<file path="config.mk">
export PLATFORM = asap7
export DESIGN_NAME = uc_rr_collector_flat
export DESIGN_NICKNAME = d
export VERILOG_FILES = /design/src/rtl/uc_rr_collector_if.sv /design/src/rtl/uc_rr_collector.sv /design/src/flat_wrapper.sv
export SDC_FILE = /design/constraint.sdc
export NUM_CORES = 1
export LEC_CHECK = 0
export BUFFER_PORTS_ARGS = -buffer_cell BUFx2_ASAP7_75t_R
export CORE_ASPECT_RATIO = 0.5
export CORE_UTILIZATION = 30
export CORNER = BC
export CTS_CLUSTER_SIZE = 30
export DETAILED_ROUTE_END_ITERATION = 16
export SLEW_MARGIN = 20
export SYNTH_ARGS = -nofsm -noshare
export SYNTH_HDL_FRONTEND = slang
export SYNTH_SLANG_ARGS = --single-unit
</file>
<file path="constraint.sdc">
# times in ps, capacitances in fF
create_clock -name clk -period 770 [get_ports clk]
set_clock_uncertainty 20 [all_clocks]
set_input_delay 115.5 -clock clk [delete_from_list [all_inputs] [get_ports clk]]
set_output_delay 115.5 -clock clk [all_outputs]
set_load 2 [all_outputs]
</file>
<file path="src/rtl/uc_rr_collector_if.sv">
// Handshake bundle between the engine UC queues, the collector and the downstream consumer.
// The master side drives engine heads and downstream ready; the slave side is the collector.
interface uc_rr_collector_if #(
   parameter int unsigned NUM_ENG = 4,
   parameter int unsigned LIT_W   = 16,
   parameter int unsigned DEPTH   = 8
);
   localparam int unsigned CNT_W = $clog2(DEPTH) + 1;

   logic                             flush;
   logic                             input_mode;
   logic [NUM_ENG-1:0]               eng_mask;
   logic [NUM_ENG-1:0]               eng_valid;
   logic [NUM_ENG-1:0][LIT_W-1:0]    eng_lit;
   logic [NUM_ENG-1:0]               eng_pop;
   logic [LIT_W-1:0]                 out_lit;
   logic                             out_valid;
   logic                             out_ready;
   logic [LIT_W-1:0]                 gst_lit;
   logic                             gst_valid;
   logic                             conflict;
   logic [LIT_W-1:0]                 conflict_lit;
   logic [CNT_W-1:0]                 count;

   modport master (
      output flush, input_mode, eng_mask, eng_valid, eng_lit, out_ready,
      input  eng_pop, out_lit, out_valid, gst_lit, gst_valid, conflict, conflict_lit, count
   );

   modport slave (
      input  flush, input_mode, eng_mask, eng_valid, eng_lit, out_ready,
      output eng_pop, out_lit, out_valid, gst_lit, gst_valid, conflict, conflict_lit, count
   );
endinterface

</file>
<file path="src/rtl/uc_rr_collector.sv">
// Collects unit-clause literals from several engine queues into one de-duplicated FIFO,
// dropping duplicates and invalid literals and latching the first polarity conflict.
module uc_rr_collector #(
   parameter int unsigned NUM_ENG = 4,
   parameter int unsigned LIT_W   = 16,
   parameter int unsigned DEPTH   = 8
) (
   input logic                clk,
   input logic                rst,
   uc_rr_collector_if.slave   bus
);
   localparam int unsigned ENG_W = $clog2(NUM_ENG);
   localparam int unsigned PTR_W = $clog2(DEPTH);
   localparam int unsigned CNT_W = PTR_W + 1;
   localparam int unsigned IDX_W = LIT_W - 1;

   logic [LIT_W-1:0]  r_mem [DEPTH];
   logic [PTR_W-1:0]  r_rd_ptr;
   logic [PTR_W-1:0]  r_wr_ptr;
   logic [CNT_W-1:0]  r_count;
   logic              r_conflict;
   logic [LIT_W-1:0]  r_conflict_lit;
   logic [ENG_W-1:0]  r_rr_ptr;

   logic              w_allow;
   logic              w_rr_hit;
   logic [ENG_W-1:0]  w_rr_idx;
   logic              w_mask_onehot;
   logic              w_mask_hit;
   logic [ENG_W-1:0]  w_mask_idx;
   logic              w_grant;
   logic [ENG_W-1:0]  w_gnt_idx;
   logic [LIT_W-1:0]  w_lit;
   logic [LIT_W-1:0]  w_lit_neg;
   logic              w_zero;
   logic              w_dup;
   logic              w_opp;
   logic              w_push;
   logic              w_set_conflict;
   logic              w_pop;

   // A full FIFO blocks grants even if the head leaves this cycle.
   assign w_allow = (r_count < CNT_W'(DEPTH)) && !r_conflict && !bus.flush && !rst;

   // Round-robin search starting at r_rr_ptr; index arithmetic wraps in ENG_W bits.
   always_comb begin
      logic [ENG_W-1:0] cand;
      w_rr_hit = 1'b0;
      w_rr_idx = '0;
      cand     = '0;
      for (int i = 0; i < int'(NUM_ENG); i++) begin
         cand = r_rr_ptr + ENG_W'(i);
         if (!w_rr_hit && bus.eng_valid[cand]) begin
            w_rr_hit = 1'b1;
            w_rr_idx = cand;
         end
      end
   end

   assign w_mask_onehot = (bus.eng_mask != '0) &&
                          ((bus.eng_mask & (bus.eng_mask - NUM_ENG'(1))) == '0);

   always_comb begin
      w_mask_idx = '0;
      for (int k = 0; k < int'(NUM_ENG); k++) begin
         if (bus.eng_mask[k]) w_mask_idx = ENG_W'(k);
      end
   end

   assign w_mask_hit = w_mask_onehot && ((bus.eng_mask & bus.eng_valid) != '0);
   assign w_grant    = w_allow && (bus.input_mode ? w_rr_hit : w_mask_hit);
   assign w_gnt_idx  = bus.input_mode ? w_rr_idx : w_mask_idx;
   assign w_lit      = bus.eng_lit[w_gnt_idx];
   assign w_lit_neg  = {~w_lit[LIT_W-1], w_lit[IDX_W-1:0]};
   assign w_zero     = (w_lit[IDX_W-1:0] == '0);

   // Compare against every occupied slot, including a head leaving this cycle.
   always_comb begin
      logic [PTR_W-1:0] slot;
      w_dup = 1'b0;
      w_opp = 1'b0;
      slot  = '0;
      for (int j = 0; j < int'(DEPTH); j++) begin
         slot = r_rd_ptr + PTR_W'(j);
         if (CNT_W'(j) < r_count) begin
            if (r_mem[slot] == w_lit)     w_dup = 1'b1;
            if (r_mem[slot] == w_lit_neg) w_opp = 1'b1;
         end
      end
   end

   assign w_push         = w_grant && !w_zero && !w_dup && !w_opp;
   assign w_set_conflict = w_grant && !w_zero && !w_dup && w_opp;
   assign w_pop          = (r_count != '0) && bus.out_ready && !bus.flush && !rst;

   assign bus.eng_pop      = w_grant ? (NUM_ENG'(1) << w_gnt_idx) : '0;
   assign bus.gst_valid    = w_push;
   assign bus.gst_lit      = w_push ? w_lit : '0;
   assign bus.out_valid    = (r_count != '0);
   assign bus.out_lit      = (r_count != '0) ? r_mem[r_rd_ptr] : '0;
   assign bus.conflict     = r_conflict;
   assign bus.conflict_lit = r_conflict_lit;
   assign bus.count        = r_count;

   // Storage needs no reset: out_lit is gated by occupancy.
   always_ff @(posedge clk) begin
      if (w_push) r_mem[r_wr_ptr] <= w_lit;
   end

   always_ff @(posedge clk) begin
      if (rst || bus.flush) begin
         r_rd_ptr       <= '0;
         r_wr_ptr       <= '0;
         r_count        <= '0;
         r_conflict     <= 1'b0;
         r_conflict_lit <= '0;
         r_rr_ptr       <= '0;
      end else begin
         if (w_push) r_wr_ptr <= r_wr_ptr + PTR_W'(1);
         if (w_pop)  r_rd_ptr <= r_rd_ptr + PTR_W'(1);
         if (w_push && !w_pop)      r_count <= r_count + CNT_W'(1);
         else if (!w_push && w_pop) r_count <= r_count - CNT_W'(1);
         if (w_set_conflict) begin
            r_conflict     <= 1'b1;
            r_conflict_lit <= w_lit;
         end
         if (w_grant && bus.input_mode) r_rr_ptr <= w_gnt_idx + ENG_W'(1);
      end
   end
endmodule

</file>
<file path="src/flat_wrapper.sv">
// flat-port wrapper written by rule: the top's interface ports become plain ports
module uc_rr_collector_flat 
#(
   parameter int unsigned NUM_ENG = 4,
   parameter int unsigned LIT_W   = 16,
   parameter int unsigned DEPTH   = 8
)
  (clk, rst, bus_flush, bus_input_mode, bus_eng_mask, bus_eng_valid, bus_eng_lit, bus_out_ready, bus_eng_pop, bus_out_lit, bus_out_valid, bus_gst_lit, bus_gst_valid, bus_conflict, bus_conflict_lit, bus_count);
  uc_rr_collector_if #(.NUM_ENG(NUM_ENG), .LIT_W(LIT_W), .DEPTH(DEPTH)) bus_i ();
  input logic clk;
  input logic rst;
  input wire logic [$bits(bus_i.flush)-1:0] bus_flush;
  input wire logic [$bits(bus_i.input_mode)-1:0] bus_input_mode;
  input wire logic [$bits(bus_i.eng_mask)-1:0] bus_eng_mask;
  input wire logic [$bits(bus_i.eng_valid)-1:0] bus_eng_valid;
  input wire logic [$bits(bus_i.eng_lit)-1:0] bus_eng_lit;
  input wire logic [$bits(bus_i.out_ready)-1:0] bus_out_ready;
  output wire logic [$bits(bus_i.eng_pop)-1:0] bus_eng_pop;
  output wire logic [$bits(bus_i.out_lit)-1:0] bus_out_lit;
  output wire logic [$bits(bus_i.out_valid)-1:0] bus_out_valid;
  output wire logic [$bits(bus_i.gst_lit)-1:0] bus_gst_lit;
  output wire logic [$bits(bus_i.gst_valid)-1:0] bus_gst_valid;
  output wire logic [$bits(bus_i.conflict)-1:0] bus_conflict;
  output wire logic [$bits(bus_i.conflict_lit)-1:0] bus_conflict_lit;
  output wire logic [$bits(bus_i.count)-1:0] bus_count;
  assign bus_i.flush = bus_flush;
  assign bus_i.input_mode = bus_input_mode;
  assign bus_i.eng_mask = bus_eng_mask;
  assign bus_i.eng_valid = bus_eng_valid;
  assign bus_i.eng_lit = bus_eng_lit;
  assign bus_i.out_ready = bus_out_ready;
  assign bus_eng_pop = bus_i.eng_pop;
  assign bus_out_lit = bus_i.out_lit;
  assign bus_out_valid = bus_i.out_valid;
  assign bus_gst_lit = bus_i.gst_lit;
  assign bus_gst_valid = bus_i.gst_valid;
  assign bus_conflict = bus_i.conflict;
  assign bus_conflict_lit = bus_i.conflict_lit;
  assign bus_count = bus_i.count;
  uc_rr_collector #(.NUM_ENG(NUM_ENG), .LIT_W(LIT_W), .DEPTH(DEPTH)) u_core (.clk(clk), .rst(rst), .bus(bus_i));
endmodule
</file>
==> summary.json, run 1 <==
{
  "outcome": "completed",
  "worstHoldPathType": "register to register",
  "post-layout-total-power_mw": 1.45,
  "setup_repair_after_global_routing_missed_its_margin": "no",
  "timing.hold.ws_ps": 17.6,
  "post_synth_instance_area_sq_um": 309,
  "clock_power_share": 0.374,
  "die-area_sq_um": 1170,
  "final_hold_viol_count": 0,
  "drc_errors": 0,
  "place.gp.congestion": 0.669,
  "synthesis.yosys.warnings": 1,
  "cts_post_setup_buffers_inserted": 0,
  "ys_seq_elements": 160,
  "critPathKind": "register to output port",
  "sum_of_negative_setup_slack_ps": 0,
  "cts_buffer_depth": 2,
  "diodes": 0,
  "post_layout_nonfiller_instances": 3020,
  "wl_per_cell_microns": 3.69,
  "tritoncts": "built",
  "drt.antenna.violating_nets": 0,
  "drive_above_1_share": 0.372,
  "die_y_microns": 24.7,
  "global_route.overflow_total": 0,
  "grt_pass1_wl_microns": 15300,
  "cts_made_buffers": 17,
  "switching_component_of_the_power_uw": 499,
  "setup_violations": 0,
  "period_needed_ps": 737,
  "p_int_uw": 953,
  "wl_m4_microns": 1990,
  "synth_cell_type_count": 45,
  "post-dp-hpwl_microns": 8580,
  "core_area_sq_um": 1020,
  "critPathMaxFanout": 81,
  "synth-seq-area-share": 0.151,
  "rows": 83,
  "largest_vdd_supply_drop_mv": 2.67,
  "detail_route.wirelength_microns": 11200,
  "finish.utilization": 0.315,
  "slew_worst_pin_ps": 219,
  "drt-pass1-iter-count": 4,
  "io-pin-count": 136,
  "clk_pin_slew_ps": 12,
  "timing.fmax_ghz": 1.36,
  "cp_data_arrival_time_ps": 602,
  "grt.total_usage": 0.109,
  "synth.area.top_cells": "DFFHQNx1, OA211x2, NAND2x1",
  "startpoint_type": "register",
  "pre_cts_ws_ps": 69.8,
  "routed-via-count": 29600,
  "comb_power_share": 0.373,
  "cellPowerDensity_nw_per_um2": 4530,
  "cp-end-kind": "output port",
  "critPathRequiredTime_ps": 635,
  "layout.cells.most_common": "OA211x2",
  "route.detailed.vias_per_inst": 9.81,
  "placed_area_sq_um": 309,
  "fin_ws_ps": 32.6,
  "postSynth.asyncResetShare": 0,
  "final.period_utilization": 0.958,
  "syn_nets": 2921,
  "finish.instance_area_sq_um": 320,
  "wl_m2_microns": 4080,
  "io_buffers": 135,
  "post_cts_resized": 0,
  "inst_count_dp": 2988,
  "synth_top_area_share": 0.151,
  "syn-instance-count": 2844,
  "sw_frac_of_total": 0.343,
  "total_leakage_power_nw": 242,
  "m3_wirelength_microns": 4750,
  "clock-sinks": 160,
  "post_synth.cell_area_avg_sq_um": 0.109,
  "pins_over_their_slew_limit": 0,
  "cts_hold_buf": 0,
  "layout_common_cells": "OA211x2, NAND2x1, OA21x2, INVx1, OR3x1",
  "fillCellCount": 4716,
  "area_growth_syn_to_layout_pct": 3.57,
  "synthFlopType": "DFFHQNx1",
  "first_global_vias": 23500,
  "worst_slew_margin_rel": 0.317,
  "cts.root.buffer_cell": "BUFx16f",
  "fin_nets": 2876,
  "cap_viol_max_count": 0,
  "die_width_microns": 47.4,
  "seq_power_share": 0.253,
  "synth_top_cell_by_area": "DFFHQNx1",
  "drt_iter0_markers": 893,
  "initial_core_util": 0.304,
  "clkLatencyLatePin_ps": 64,
  "grt_max_degree": 107,
  "clock_tree.htree_level_count": 4
}
==> cell usage after synthesis (5+ instances only) <==
master    instances
BUFx12f           6
NOR2x1          113
AO21x2           33
DFFHQNx1        160
OA21x2          237
OA211x2         339
NOR3x1            8
XNOR2x2          29
OR5x1            13
INVx1           213
AOI211x1         25
OR4x1            85
OR2x2            24
OA33x2            5
NAND2x1         323
BUFx4f            9
AND4x1          146
AO211x2          24
BUFx3            44
BUFx2           182
BUFx6f           23
OAI21x1         122
AND3x1           96
OR3x1           185
AOI21x1          46
AND2x2           98
AO21x1          149
NAND3x1          32
AO32x1           15
AO221x1          12
AND5x1           21
==> kinds of logic after synthesis <==
family / count (synthesis) / share of synthesized area
buffers and inverters: 479 / 0.105
XOR/XNOR: 33 / 0.0171
AND/OR/NAND/NOR: 1149 / 0.349
flip-flops: 160 / 0.151
AO/OA/AOI/OAI: 1023 / 0.378
==> power groups by stage <==
stage | clock, mW | combinational (mW) | sequential (mW)
after floorplan | 0 | 0.443 | 0.371
after global placement | 0 | 0.526 | 0.376
after detailed placement | 0 | 0.528 | 0.376
after CTS | 0.544 | 0.529 | 0.366
after global routing | 0.554 | 0.553 | 0.367
final | 0.544 | 0.542 | 0.367
==> layout make-up <==
type,count,area (sq um),share of cell area
Clock buffer,22,9.14,0.0285
Clock inverter,10,2.17,0.00678
Inverter,215,9.45,0.0295
Multi-Input combinational cell,2205,230,0.718
Sequential cell,160,46.7,0.146
Tap cell,208,6.07,0.0189
Timing Repair Buffer,200,16.6,0.0519
==> state kept, by name, indices dropped and copies added, names as in the netlist, named ones only <==
| signal | count |
|---|---|
| u_core.bus.conflict | 1 |
| u_core.bus.conflict_lit | 16 |
| u_core.bus.count | 4 |
| u_core.r_mem | 128 |
| u_core.r_rd_ptr | 3 |
| u_core.r_rr_ptr | 2 |
| u_core.r_wr_ptr | 3 |
==> path summary, 6_finish.rpt <==
path                            from                 end  slack (ps)  depth (start not counted)
setup reg to reg  u_core.r_rd_ptr[1]  u_core.r_mem[2][8]         109                         14
hold reg to reg   u_core.r_mem[7][8]  u_core.r_mem[7][8]          18                          1
hold / removal    u_core.r_mem[7][8]  u_core.r_mem[7][8]          18                          1
setup / recovery  u_core.r_rd_ptr[1]     bus_gst_lit[14]          33                         15
==> worst max-delay path, stage by stage, from the launching register on <==
cell and delay [ps]:
DFFHQNx3 72, BUFx3 58, NAND2x1 37, OA211x2 25
AO21x1 23, OAI21x1 15, OA211x2 33, OR4x1 33
AO221x1 25, OR4x1 24, OA33x2 27, AND5x1 25
AND3x1 18, BUFx3 25, AND2x2 24, BUFx2 15
==> layer usage <==
layer	part of all wire	track usage	vias up
M4	0.18	0.0580	323
M6	0.00072	0	3
M3	0.43	0.193	2899
M2	0.37	0.261	16000
M1	-	-	10400
M5	0.029	0.0216	12
M7	0.00045	0	-
Power figures use the tool's default switching activity.
==> run 2: changes to the inputs <==
Settings changed: SETUP_SLACK_MARGIN set to 50.0.
==> summary.json, run 2 (same netlist as run 1, synthesis figures left out) <==
{
  "max_reg_flops": {"value": 128, "change": "unchanged"},
  "first_global_vias": {"value": 23500, "change": "unchanged"},
  "clkLatencyLatePin": {"value": 64, "unit": "ps", "change": "about the same"},
  "die_y": {"value": 24.7, "unit": "microns", "change": "unchanged"},
  "post-layout-total-power": {"value": 1.45, "unit": "mW", "change": "about the same"},
  "io-pin-count": {"value": 136, "change": "unchanged"},
  "die_width": {"value": 47.4, "unit": "microns", "change": "unchanged"},
  "drc_errors": {"value": 0, "change": "unchanged"},
  "layout_common_cells": "OA211x2, NAND2x1, OA21x2, INVx1, OR3x1",
  "place.gp.congestion": {"value": 0.669, "change": "unchanged"},
  "worstHoldPathType": "register to register",
  "rr_startpoint": "u_core.r_rd_ptr[1]",
  "post_layout_nonfiller_instances": {"value": 3021, "change": "+0.033%"},
  "drt-pass1-iter-count": {"value": 5, "change": "+1"},
  "finish.instance_area": {"value": 320, "unit": "sq um", "change": "about the same"},
  "cp_data_arrival_time": {"value": 622, "unit": "ps", "change": "+20 ps"},
  "fin_ws": {"value": 12.6, "unit": "ps", "change": "-20.0 ps"},
  "cts.root.buffer_cell": "BUFx16f",
  "startpoint_type": "register",
  "critPathKind": "register to output port",
  "cp-end-kind": "output port",
  "start_point_of_the_critical_path": "u_core.r_rd_ptr[1]",
  "post-dp-hpwl": {"value": 8580, "unit": "microns", "change": "unchanged"},
  "die-area": {"value": 1170, "unit": "sq um", "change": "unchanged"},
  "grt_max_degree": {"value": 107, "change": "unchanged"},
  "grt.total_usage": {"value": 0.109, "change": "unchanged"},
  "routed-via-count": {"value": 29600, "change": "-0.037%"},
  "placed_area": {"value": 309, "unit": "sq um", "change": "unchanged"},
  "pre_cts_ws": {"value": 69.8, "unit": "ps", "change": "unchanged"},
  "wl_per_cell": {"value": 3.70, "unit": "microns", "change": "+0.22%"},
  "drt.antenna.violating_nets": {"value": 0, "change": "unchanged"},
  "diodes": {"value": 0, "change": "unchanged"},
  "sum_of_negative_setup_slack": {"value": 0, "unit": "ps", "change": "unchanged"},
  "slew_worst_pin": {"value": 279, "unit": "ps", "change": "+60.2 ps"},
  "drive_above_1_share": {"value": 0.372, "change": "about the same"},
  "total_leakage_power": {"value": 242, "unit": "nW", "change": "+0.14%"},
  "worst_slew_margin_rel": {"value": 0.129, "change": "-0.188"},
  "cts_made_buffers": {"value": 17, "change": "unchanged"},
  "setup_violations": {"value": 0, "change": "unchanged"},
  "critPathRequiredTime": {"value": 635, "unit": "ps", "change": "about the same"},
  "clk_pin_slew": {"value": 12, "unit": "ps", "change": "about the same"},
  "pins_over_their_slew_limit": {"value": 0, "change": "unchanged"},
  "area_growth_syn_to_layout": {"value": 3.63, "unit": "%", "change": "about the same"},
  "outcome": "completed",
  "core_area": {"value": 1020, "unit": "sq um", "change": "unchanged"},
  "timing.hold.ws": {"value": 17.6, "unit": "ps", "change": "-0.0427 ps"},
  "cellPowerDensity": {"value": 4530, "unit": "nW/um^2", "change": "about the same"},
  "largest_vdd_supply_drop": {"value": 2.69, "unit": "mV", "change": "+0.46%"},
  "period_needed": {"value": 757, "unit": "ps", "change": "+20.0 ps"},
  "global_route.overflow_total": {"value": 0, "change": "unchanged"},
  "layout.cells.most_common": "OA211x2",
  "finish.utilization": {"value": 0.315, "change": "about the same"},
  "cts_buffer_depth": {"value": 2, "change": "unchanged"},
  "detail_route.wirelength": {"value": 11200, "unit": "microns", "change": "+0.25%"},
  "drt_iter0_markers": {"value": 861, "change": "-3.6%"},
  "cap_viol_max_count": {"value": 0, "change": "unchanged"},
  "final.period_utilization": {"value": 0.984, "change": "+0.0260"},
  "rows": {"value": 83, "change": "unchanged"},
  "route.detailed.vias_per_inst": {"value": 9.81, "change": "about the same"},
  "largest-register": "u_core.r_mem",
  "grt_pass1_wl": {"value": 15300, "unit": "microns", "change": "unchanged"},
  "tritoncts": "built",
  "setup_repair_after_global_routing_missed_its_margin": "no",
  "clock_tree.htree_level_count": {"value": 4, "change": "unchanged"},
  "critPathMaxFanout": {"value": 106, "change": "+31%"},
  "io_buffers": {"value": 135, "change": "unchanged"},
  "cts_hold_buf": {"value": 0, "change": "unchanged"},
  "clock-sinks": {"value": 160, "change": "unchanged"},
  "initial_core_util": {"value": 0.304, "change": "unchanged"},
  "fin_nets": {"value": 2877, "change": "+0.035%"},
  "final_hold_viol_count": {"value": 0, "change": "unchanged"},
  "hold_path.startpoint": "u_core.r_mem[7][8]",
  "timing.fmax": {"value": 1.32, "unit": "GHz", "change": "-2.6%"},
  "inst_count_dp": {"value": 2988, "change": "unchanged"}
}
-- run 2: cell count changes in the layout (fill, tap and decap cells not counted) --
cell	previous run	this run
BUFx4	0	1
BUFx6f	19	20
BUFx3	46	45
-- run 2: power breakdown --
group          switching, mW  internal [mW]
registers             0.0262          0.341
clock network          0.169          0.374
logic                  0.303          0.239
total                  0.499          0.954
-- run 2: final timing paths --
kind / end / slack, ps / cells after the start
worst min-delay path: u_core.r_mem[7][8] / 18 / 1
worst max register to register: u_core.r_mem[2][12] / 95 / 14
worst min register to register: u_core.r_mem[7][8] / 18 / 1
worst max-delay path: bus_gst_lit[8] / 13 / 15
-- run 2: worst max-delay path: stages, from the launching register on --
cell	delay, ps
DFFHQNx3	73
BUFx6f	30
NAND2x1	47
OA211x2	28
OR3x1	16
OAI21x1	16
OA211x2	37
OR4x1	33
AO211x2	19
OR4x1	25
OA33x2	27
AND5x1	25
AND3x1	19
BUFx3	24
AND2x2	24
BUFx2	15
-- run 2: timing repair --
| item | CTS | global route |
|---|---|---|
| endpoints found under the hold margin | 0 | 0 |
| setup endpoints to repair | 0 | 17 |
| resized for setup | 0 | 1 |
| setup buffers | 0 | 1 |
-- run 2: metal layers --
layer / vias up / wire [microns] / global-route usage
M4: 311 / 2020 / 0.0580
M1: 10400 / - / -
M3: 2850 / 4780 / 0.193
M2: 16100 / 4050 / 0.261
M5: 8 / 313 / 0.0216
M6: 0 / 17 / 0
M7: - / 0 / 0
-- run 2: layout make-up --
type / count / area (sq um)
fill: 4716 / 696
multi-input combinational: 2205 / 230
sequential: 160 / 46.7
timing repair buffer: 201 / 16.8
inverter: 215 / 9.45
clock buffer: 22 / 9.14
tap: 208 / 6.07
clock inverter: 10 / 2.17
==> run 3: changes to the inputs <==
Settings changed: PLACE_DENSITY_LB_ADDON set to 0.05.
==> summary.json, run 3 (same netlist as run 1, synthesis figures left out) <==
{
  "outcome": "completed",
  "startpoint_type": "input port",
  "path_cells": "BUFx2 > AND2x2 > OA31x2 > AO21x2 > BUFx6f > BUFx3 > OR3x2 > AND3x1 > AO32x1 > OR3x1 > OR5x1 > OA33x2 > AND5x1 > AND3x4 > BUFx3 > AND2x2 > BUFx2",
  "core_area": {"value": 1020, "unit": "sq um", "change": "unchanged"},
  "die_y": {"value": 24.7, "unit": "microns", "change": "unchanged"},
  "layout.cells.most_common": "OA211x2",
  "pins_over_their_slew_limit": {"value": 0, "change": "unchanged"},
  "timing.fmax": {"value": 1.40, "unit": "GHz", "change": "+5.7%"},
  "clock_tree.htree_level_count": {"value": 4, "change": "unchanged"},
  "rows": {"value": 83, "change": "unchanged"},
  "critPathBufInv": {"value": 5, "change": "+2"},
  "drt.antenna.violating_nets": {"value": 0, "change": "unchanged"},
  "inst_count_dp": {"value": 3008, "change": "+0.67%"},
  "total_leakage_power": {"value": 247, "unit": "nW", "change": "+2.1%"},
  "critPathMaxStageDelay": {"value": 38, "unit": "ps", "change": "-35 ps"},
  "sum_of_negative_setup_slack": {"value": 0, "unit": "ps", "change": "unchanged"},
  "wl_m4": {"value": 2240, "unit": "microns", "change": "+11%"},
  "global_route.overflow_total": {"value": 0, "change": "unchanged"},
  "period_needed": {"value": 716, "unit": "ps", "change": "-41.1 ps"},
  "worst-r2r-setup-slack": {"value": 131, "unit": "ps", "change": "+36 ps"},
  "slew_worst_pin": {"value": 199, "unit": "ps", "change": "-79.9 ps"},
  "cts.root.buffer_cell": "BUFx16f",
  "wl_per_cell": {"value": 4.50, "unit": "microns", "change": "+22%"},
  "hold_path.startpoint": "u_core.r_mem[7][8]",
  "die_width": {"value": 47.4, "unit": "microns", "change": "unchanged"},
  "drc_errors": {"value": 0, "change": "unchanged"},
  "worstHoldPathType": "register to register",
  "worst_slew_margin_rel": {"value": 0.378, "change": "+0.250"},
  "critical_path.top_delay_family": "simple AND/OR/NAND/NOR gates",
  "critPathMaxFanout": {"value": 23, "change": "-78%"},
  "number_of_cells_on_the_worst_reg_to_reg_path": {"value": 15, "change": "+1"},
  "drt_iter0_markers": {"value": 824, "change": "-4.3%"},
  "tritoncts": "built",
  "setup_repair_after_global_routing_missed_its_margin": "no",
  "start_point_of_the_critical_path": "bus_input_mode",
  "cts_hold_buf": {"value": 0, "change": "unchanged"},
  "largest_vdd_supply_drop": {"value": 2.02, "unit": "mV", "change": "-25%"},
  "grt_max_degree": {"value": 86, "change": "-20%"},
  "first_global_vias": {"value": 23300, "change": "-1.1%"},
  "multi_input_comb_area": {"value": 231, "unit": "sq um", "change": "+0.40%"},
  "clock_power_share": {"value": 0.348, "change": "-0.026"},
  "critPathRequiredTime": {"value": 635, "unit": "ps", "change": "about the same"},
  "sw_frac_of_total": {"value": 0.366, "change": "+0.0231"},
  "setup_violations": {"value": 0, "change": "unchanged"},
  "max_reg_flops": {"value": 128, "change": "unchanged"},
  "routed-via-count": {"value": 30200, "change": "+1.9%"},
  "clock-sinks": {"value": 160, "change": "unchanged"},
  "diodes": {"value": 0, "change": "unchanged"},
  "cp_data_arrival_time": {"value": 581, "unit": "ps", "change": "-41 ps"},
  "rr_startpoint": "u_core.r_rd_ptr[1]",
  "post-dp-hpwl": {"value": 10700, "unit": "microns", "change": "+25%"},
  "finish.utilization": {"value": 0.319, "change": "+0.00328"},
  "fin_nets": {"value": 2920, "change": "+1.5%"},
  "area.sequential": {"value": 46.8, "unit": "sq um", "change": "about the same"},
  "fillCellCount": {"value": 5056, "change": "+7.2%"},
  "die-area": {"value": 1170, "unit": "sq um", "change": "unchanged"},
  "place.gp.congestion": {"value": 0.651, "change": "-2.7%"},
  "placed_area": {"value": 311, "unit": "sq um", "change": "+0.55%"},
  "switching_component_of_the_power": {"value": 526, "unit": "uW", "change": "+5.5%"},
  "cts_made_buffers": {"value": 17, "change": "unchanged"},
  "comb_power_share": {"value": 0.396, "change": "+0.023"},
  "finish.instance_area": {"value": 324, "unit": "sq um", "change": "+1.0%"},
  "drt-pass1-iter-count": {"value": 4, "change": "-1"},
  "io_buffers": {"value": 135, "change": "unchanged"},
  "io-pin-count": {"value": 136, "change": "unchanged"},
  "critical-path-slowest-cell": "OR3x2",
  "layout_common_cells": "OA211x2, NAND2x1, OA21x2, INVx1, OR3x1",
  "initial_core_util": {"value": 0.304, "change": "unchanged"},
  "largest-register": "u_core.r_mem",
  "final.period_utilization": {"value": 0.930, "change": "-0.0534"},
  "grt.total_usage": {"value": 0.134, "change": "+0.0258"},
  "clk_pin_slew": {"value": 13, "unit": "ps", "change": "about the same"},
  "p_int": {"value": 910, "unit": "uW", "change": "-4.6%"},
  "drive_above_1_share": {"value": 0.387, "change": "+0.0154"},
  "final_hold_viol_count": {"value": 0, "change": "unchanged"},
  "route.detailed.vias_per_inst": {"value": 9.85, "change": "+0.47%"},
  "detail_route.wirelength": {"value": 13800, "unit": "microns", "change": "+23%"},
  "wl_m2": {"value": 6240, "unit": "microns", "change": "+54%"},
  "critPathKind": "input port to output port",
  "cts_buffer_depth": {"value": 2, "change": "unchanged"},
  "area_growth_syn_to_layout_pct": 4.71,
  "cap_viol_max_count": {"value": 0, "change": "unchanged"},
  "hold_depth": {"value": 1, "change": "unchanged"},
  "worstHoldEndpoint": "u_core.r_mem[7][8]",
  "seq_power_share": {"value": 0.256, "change": "+0.003"},
  "clkLatencyLatePin": {"value": 82, "unit": "ps", "change": "+19 ps"},
  "post-layout-total-power": {"value": 1.44, "unit": "mW", "change": "-1.1%"},
  "grt_pass1_wl": {"value": 18000, "unit": "microns", "change": "+17%"},
  "post_layout_nonfiller_instances": {"value": 3064, "change": "+1.4%"},
  "timing.rr.end": "u_core.r_mem[6][2]",
  "m3_wirelength": {"value": 5100, "unit": "microns", "change": "+6.8%"},
  "cellPowerDensity": {"value": 4430, "unit": "nW/um^2", "change": "-2.2%"},
  "cp-end-kind": "output port"
}
run 3: cell type report:
cell class / count / area share
multi-input combinational: 2207 / 0.713
sequential: 160 / 0.144
timing repair buffer: 242 / 0.0636
inverter: 215 / 0.0292
clock buffer: 20 / 0.0237
tap: 208 / 0.0187
clock inverter: 12 / 0.00693
run 3: per-stage QoR:
stage                     hold slack [ps]  setup WS (ps)
after global placement               16.4           46.9
after detailed placement             16.6           43.4
after floorplan                      15.2            160
after global routing                 18.8           50.1
final                                16.6           53.7
after CTS                            16.9           50.5
run 3: worst register-to-register path, delay by kind of cell, from the launching register on:
| kind | cells | stage delay (ps) |
|---|---|---|
| compound gates | 6 | 187 |
| simple gates | 6 | 237 |
| buf+inv | 3 | 116 |
| flops | 1 | 65 |
run 3: what timing repair did:
item / 4_1_cts / 5_1_grt
gates resized for setup: 8 / 20
cloned: 1 / 1
endpoints found under the setup margin: 14 / 14
pin swaps: 0 / 7
setup buffers: 1 / 21
hold endpoints to repair: 0 / 0
run 3: worst max-delay path by stage:
stage	slack, ps	end	cells past startpoint
2_1_floorplan	160	bus_gst_lit[10]	17
3_3_place_gp	47	bus_gst_lit[7]	16
3_5_place_dp	43	bus_gst_lit[7]	16
4_1_cts	50	bus_gst_lit[7]	15
5_1_grt	50	bus_gst_lit[13]	17
6_report	54	bus_gst_lit[6]	17
run 3: power by group through the flow:
stage | sequential [mW] | combinational, mW | clock, mW
after global placement | 0.378 | 0.556 | 0
after floorplan | 0.371 | 0.443 | 0
final | 0.368 | 0.569 | 0.500
after CTS | 0.368 | 0.556 | 0.499
after detailed placement | 0.378 | 0.554 | 0
after global routing | 0.368 | 0.585 | 0.515
run 3: routing by layer:
| metal | up-vias | global-route usage | share of wire |
|---|---|---|---|
| M1 | 10500 | - | - |
| M2 | 17300 | 0.355 | 0.45 |
| M3 | 2251 | 0.203 | 0.37 |
| M4 | 183 | 0.0918 | 0.16 |
| M5 | 8 | 0.0163 | 0.013 |
| M6 | 0 | 0.00203 | 0.0021 |
| M7 | - | 0 | 0 |
